File: src/rtl/fp16_unpack.sv
// fp16_unpack: classify an FP16 value and normalize it into sign, unbiased exponent and explicit-one significand (FP16_UNPACK_FTZ_EN flushes subnormals to zero)
module fp16_unpack (
    input  logic        clk,
    input  logic        rst,
    input  logic        in_valid,
    input  logic        sign,
    input  logic [4:0]  exp,
    input  logic [9:0]  mant,
    output logic        busy,
    output logic        out_valid,
    output logic        out_sign,
    output logic [6:0]  out_exp,
    output logic [10:0] out_sig,
    output logic [2:0]  out_cls,
    output logic        drop
);
    typedef enum logic [1:0] {IDLE, SHIFT, DONE} state_t;
    state_t state, state_nx;
    logic        w_sign;
    logic [6:0]  w_exp, c_exp;
    logic [10:0] w_sig, c_sig;
    logic [2:0]  w_cls, c_cls;
    logic        sub;
    assign busy = state != IDLE;
    // classify the incoming fields into the working-register start values
    always_comb begin
        sub = 1'b0;
        c_exp = 7'd0;
        c_sig = 11'd0;
        c_cls = 3'd0;
        if (exp == 5'd0 && mant != 10'd0) begin
`ifdef FP16_UNPACK_FTZ_EN
            c_cls = 3'd0;
`else
            sub = 1'b1;
            c_exp = 7'h72;
            c_sig = {1'b0, mant};
            c_cls = 3'd1;
`endif
        end else if (exp == 5'd31) begin
            c_exp = 7'd16;
            c_sig = {1'b1, mant};
            c_cls = mant == 10'd0 ? 3'd3 : mant[9] ? 3'd4 : 3'd5;
        end else if (exp != 5'd0) begin
            c_exp = {2'b00, exp} - 7'd15;
            c_sig = {1'b1, mant};
            c_cls = 3'd2;
        end
    end
    // state register
    always_ff @(posedge clk) begin
        if (rst) state <= IDLE;
        else     state <= state_nx;
    end
    // next state: subnormals walk through SHIFT until the shifted leading one reaches bit 10
    always_comb begin
        state_nx = state;
        case (state)
            IDLE:    if (in_valid) state_nx = sub ? SHIFT : DONE;
            SHIFT:   if (w_sig[9]) state_nx = DONE;
            DONE:    state_nx = IDLE;
            default: state_nx = IDLE;
        endcase
    end
    // working registers, result registers, and the valid/drop strobes
    always_ff @(posedge clk) begin
        if (rst) begin
            w_sign    <= 1'b0;
            w_exp     <= 7'd0;
            w_sig     <= 11'd0;
            w_cls     <= 3'd0;
            out_valid <= 1'b0;
            drop      <= 1'b0;
            out_sign  <= 1'b0;
            out_exp   <= 7'd0;
            out_sig   <= 11'd0;
            out_cls   <= 3'd0;
        end else begin
            out_valid <= state == DONE;
            drop      <= in_valid && busy;
            if (in_valid && state == IDLE) begin
                w_sign <= sign;
                w_exp  <= c_exp;
                w_sig  <= c_sig;
                w_cls  <= c_cls;
            end else if (state == SHIFT) begin
                w_sig <= w_sig << 1;
                w_exp <= w_exp - 7'd1;
            end
            if (state == DONE) begin
                out_sign <= w_sign;
                out_exp  <= w_exp;
                out_sig  <= w_sig;
                out_cls  <= w_cls;
            end
        end
    end
endmodule

File: config.mk
export PLATFORM = asap7
export DESIGN_NAME = fp16_unpack
export DESIGN_NICKNAME = d
export VERILOG_FILES = /design/src/rtl/fp16_unpack.sv
export SDC_FILE = /design/constraint.sdc
export NUM_CORES = 1
export LEC_CHECK = 0
export BUFFER_PORTS_ARGS = -buffer_cell BUFx2_ASAP7_75t_R
export CAP_MARGIN = 10
export CORE_MARGIN = 1
export CORE_UTILIZATION = 45
export CORNER = WC
export CTS_CLUSTER_DIAMETER = 5
export DETAILED_ROUTE_END_ITERATION = 16
export PLACE_DENSITY = 0.66
export SLEW_MARGIN = 20
export SYNTH_ARGS = -nofsm -noshare
export SYNTH_HDL_FRONTEND = slang
export SYNTH_SLANG_ARGS = --single-unit
File: constraint.sdc
# times in ps, capacitances in fF
create_clock -name clk -period 490 [get_ports clk]
set_clock_uncertainty 10 [all_clocks]
set_input_delay 24.5 -clock clk [delete_from_list [all_inputs] [get_ports clk]]
set_output_delay 24.5 -clock clk [all_outputs]
set_load 5 [all_outputs]
# --- Word-level counts from Yosys, hierarchy flattened ---
# Index checks and enable logic that the tools add are counted.
word_totals:
  ff_bits: 48
  out_inout_bits: 25
  word_cells: 49
  in_bits: 19
classes:
  addsub: 2
  n_eq_ne: 5
  n_mux: 20
  reduce_logical: 11
op_table:
  columns: ["op", "n"]
  rows:
  - ["$mux W11", 5]
  - ["$mux W7", 5]
  - ["$logic_not A10 Y1", 1]
  - ["$reduce_bool A10 Y1", 1]
  - ["$mux W3", 3]
  - ["$mux W2", 4]
  - ["$sub A7 B1 Y7 const B", 1]
  - ["$sub A5 B4 Y6 const B", 1]
  - ["$eq A5 B5 Y1 const B", 1]
  - ["$logic_not A5 Y1", 1]
  - ["$reduce_bool A5 Y1", 1]
  - ["$ne A2 B2 Y1 const B", 2]
  - ["$pmux W2 S2", 1]
  - ["$reduce_bool A2 Y1", 2]
  - ["$logic_and A1 B1 Y1", 3]
  - ["$eq A2 B1 Y1 const B", 1]
  - ["$eq A2 B2 Y1 const B", 1]
  - ["$logic_not A2 Y1", 1]
  - ["$mux W1", 2]
  - ["$reduce_and A2 Y1", 1]

# --- Depth between registers and ports, before layout ---
depth:
  ltp_word: 6
  depth_mapped: 7

# --- Worst setup path after synthesis ---
# OpenSTA, ideal clock, no wires.
synth_path:
  path_type: "register to register"
  start: "reg w_exp[1]"
  end: "reg w_exp[4]"
  synth_period_minus_slack_ps: 393.5
  stages_incl_launch_ff: 7
  setup_slack_ps: 96.5
  path_buffers: 1
  t_required_ps: 472.1
  arrival_time_ps: 375.6
  setup_ps: 7.9
  path_cell_list: "DFFHQNx1 > AND4x1 > XNOR2x2 > OA21x2 > OR3x1 > OA211x2 > BUFx6f"
synth_via:
  elab_chain_len: 3
synth_lines:
  columns: ["item", "line_no", "text"]
  rows:
  - ["start, declared", "20", "logic [6:0] w_exp, c_exp;"]
  - ["start signal, assigned", "83", "w_exp <= c_exp;"]
  - ["start signal, assigned", "88", "w_exp <= w_exp - 7'd1;"]
  - ["$sub A7 B1 Y7", "88", null]
  - ["$mux W7", "86", "end else if (state == SHIFT) begin"]
  - ["$mux W7", "81", "if (in_valid && state == IDLE) begin"]
# No other way between the ends. The select of a mux whose other input is x is not followed.
# A chain may end at the register's enable or synchronous reset.

# --- Final worst setup path ---
layout_path:
  start: "reg state[1]"
  end: "reg out_sign"
layout_via:
  elab_chain_len: 1
layout_lines:
  columns: ["item", "line_no", "text"]
  rows:
  - ["start, declared", "18", "state_t state, state_nx;"]
  - ["start signal, assigned", "53", "else state <= state_nx;"]
  - ["$eq A2 B2 Y1", "90", "if (state == DONE) begin"]
  - ["end signal, assigned", "91", "out_sign <= w_sign;"]
  - ["end, declared", "11", "output logic out_sign,"]
# No other way between the ends.

==> impl_results.md <==
* Status: completed
* Slew Viols, Final at 0
* Period utilization at 84.3%
* Global-route wire length before repair at 1050 um
* Synthesis-stage register bit count at 48
* Initial DRT Pass Iterations at 2
* Yosys top cell by area: DFFHQNx1
* Clk Latency, worst-skew pair at 86 ps
* PD cells at 5090 nW/um^2
* Root buf cell: BUFx2
* Final Hold Fails at 0
* Worst Path Max Fanout at 25
* Vias in the first global route at 2282
* Synth top area cells: DFFHQNx1 (40%), OA211x2 (9.6%), BUFx2 (8.1%), INVx1 (5.1%), NAND2x1 (5.0%)
* Synth warn at 1
* Largest net degree at the start of global routing at 26
* Max frequency at 2420 MHz
* Pre-CTS WS at 90.8 ps
* DP HPWL at 458 um
* Vias post-DR at 2480
* Via/cell ratio at 6.36
* Share of the synthesized area in the top cell type at 39.7%
* Max-Cap Viols at 0
* Ant diodes at 0
* Critical Path AT at 466 ps
* Routed len/inst at 1.61 um
* Postcts setup bufs at 0
* Tot GR Track Use at 6.62%
* Post-route DRC violation count at 0
* Core outline area at 76.0 sq um
* Critical Path RT at 543 ps
* Leakage at 473 nW
* Die area at 118 sq um
* Starting Density at 46.3%
* Nets at 344
* Grt ovf at 0
* Clock tree buffer depth at 2
* Syn_nets at 306
* Unique masters post-synth at 29
* Slew HR at 37.8%
* Area Growth Syn to Fin at 14.4%
* RSZ-0062 raised after global routing: no
* Cell Area, Synth at 35.2 sq um
* CTS tree: built
* Syn Area/Cell at 0.123 sq um
* Setup WS post-layout at 76.7 ps
* Tightest Pin Transition at 199 ps
* Hold WC Path Type: input pin to flip-flop
* Num rows at 32
* Share of cells above drive strength 1 at 43.3%
* Die height at 10.8 um
* Post-Place Cell Area at 37.5 sq um
* Setup TNS at 0 ps
* Critical Path Start Type: flip-flop
* I/O pins at 44
* H-tree lvl count at 2
* Post-Syn Instances at 287
* Clock transition at path regs at 73 ps
* Port bufs at 43
* Crit. End Element: flip-flop
* Post-route cell area at 40.3 sq um
* Sequential area share after synthesis at 39.7%
* Post-DRT Antenna Nets at 0
* Gp weighted congestion at 0.503
* Min Tclk post-route at 413 ps
* DRT Wirelength at 627 um
* Clock Sinks at 48
* Max VDD drop at 1.77 mV
* Critical path class: flip-flop to flip-flop
* Die W at 10.8 um
* DRT iter0 DRCs at 106
* Number of buffers created by CTS at 5
* # setup viols final at 0
[area by class of cell]
cell class / instances / area [sq um]
Clock buffer: 6 / 0.802
Sequential cell: 48 / 14.0
Timing Repair Buffer: 74 / 5.48
Inverter: 42 / 1.85
Fill cell: 434 / 35.7
Tap cell: 64 / 1.87
Multi-Input combinational cell: 154 / 16.1
Clock inverter: 2 / 0.190
[state kept, by name, indices dropped and copies added, names as in the netlist]
| signal | flops |
|---|---|
| drop | 1 |
| out_sign | 1 |
| out_valid | 1 |
| out_cls | 3 |
| out_sig | 11 |
| w_sign | 1 |
| out_exp | 7 |
| w_sig | 11 |
| state | 2 |
| w_exp | 7 |
| w_cls | 3 |
[cell usage in the layout (no fill, tap or decap), types with 4 or more instances in the layout]
cell type	count
AOI21x1	6
OA21x2	13
DFFHQNx1	48
OA211x2	29
OR3x1	15
AO21x1	10
NOR2x1	11
AOI211x1	4
AO32x1	10
OR4x1	4
BUFx2	77
NAND2x1	20
AND3x1	9
AND2x2	5
INVx1	41
[cell families (layout without fill, tap and decap cells)]
family	Yosys count	after routing	synth area share, %
buffers and inverters	85	124	14.5
AO/OA/AOI/OAI	77	77	25.3
AND/OR/NAND/NOR	73	73	18.7
flip-flops	48	48	39.7
XOR/XNOR	4	4	1.82
[critical path, stage by stage, from the launching register on]
cell and delay, ps:
DFFHQNx1 104, BUFx3 63, INVx2 45, AND2x2 98
OA211x2 66
[routing by layer]
metal / GRT usage [%] / vias to the layer above / wire length [um]
M7: 0 / - / 0
M3: 11.2 / 138 / 260
M4: 1.87 / 26 / 50
M5: 2.22 / 0 / 22
M1: - / 1026 / -
M6: 0 / 0 / 0
M2: 17.3 / 1290 / 293
[per-stage QoR]
stage               power (mW)  utilization [%]  hold slack (ps)  cells
global placement         0.149             49.3             55.1    357
floorplan                0.144                -             17.4    287
detailed placement       0.149             49.3             53.9    357
finish                   0.205             53.0             3.88    390
CTS                      0.206             53.0             2.57    390
global route             0.212             53.0             1.58    390
[synthesized netlist by cell type (all sizes together)]
| library cell | instances |
|---|---|
| AND3 | 10 |
| AND4 | 3 |
| OAI22 | 1 |
| AO31 | 1 |
| AO21 | 10 |
| XNOR2 | 3 |
| XOR2 | 1 |
| AO32 | 10 |
| BUF | 43 |
| OA22 | 1 |
| NOR2 | 11 |
| OA211 | 29 |
| AOI21 | 6 |
| OR3 | 15 |
| INV | 42 |
| DFFHQN | 48 |
| OA21 | 13 |
| AOI211 | 4 |
| NAND2 | 21 |
| AND2 | 5 |
| OR5 | 1 |
| OAI21 | 2 |
| OR4 | 4 |
| OR2 | 3 |
[path summary, 6_finish.rpt]
kind | startpoint | to | slack (ps) | depth (start not counted)
setup / recovery | state[1]$_SDFFE_PP0P_ | out_sign$_SDFFE_PP0P_ | 77 | 4
hold reg to reg | w_cls[0]$_SDFFE_PP0P_ | w_cls[0]$_SDFFE_PP0P_ | 79 | 1
hold / removal | exp[1] | w_exp[2]$_SDFFE_PP0P_ | 4 | 5
setup reg to reg | state[1]$_SDFFE_PP0P_ | out_sign$_SDFFE_PP0P_ | 77 | 4
[timing repair]
item / CTS / global route
hold buffers: 25 / 0
hold endpoints to repair: 19 / 0
gates resized for setup: 0 / 0
[power by group]
| group | switching [mW] | internal, mW |
|---|---|---|
| clock | 0.0311 | 0.0264 |
| sequential | 0.00378 | 0.0989 |
| combinational | 0.0233 | 0.0211 |
Power figures use the tool's default switching activity.
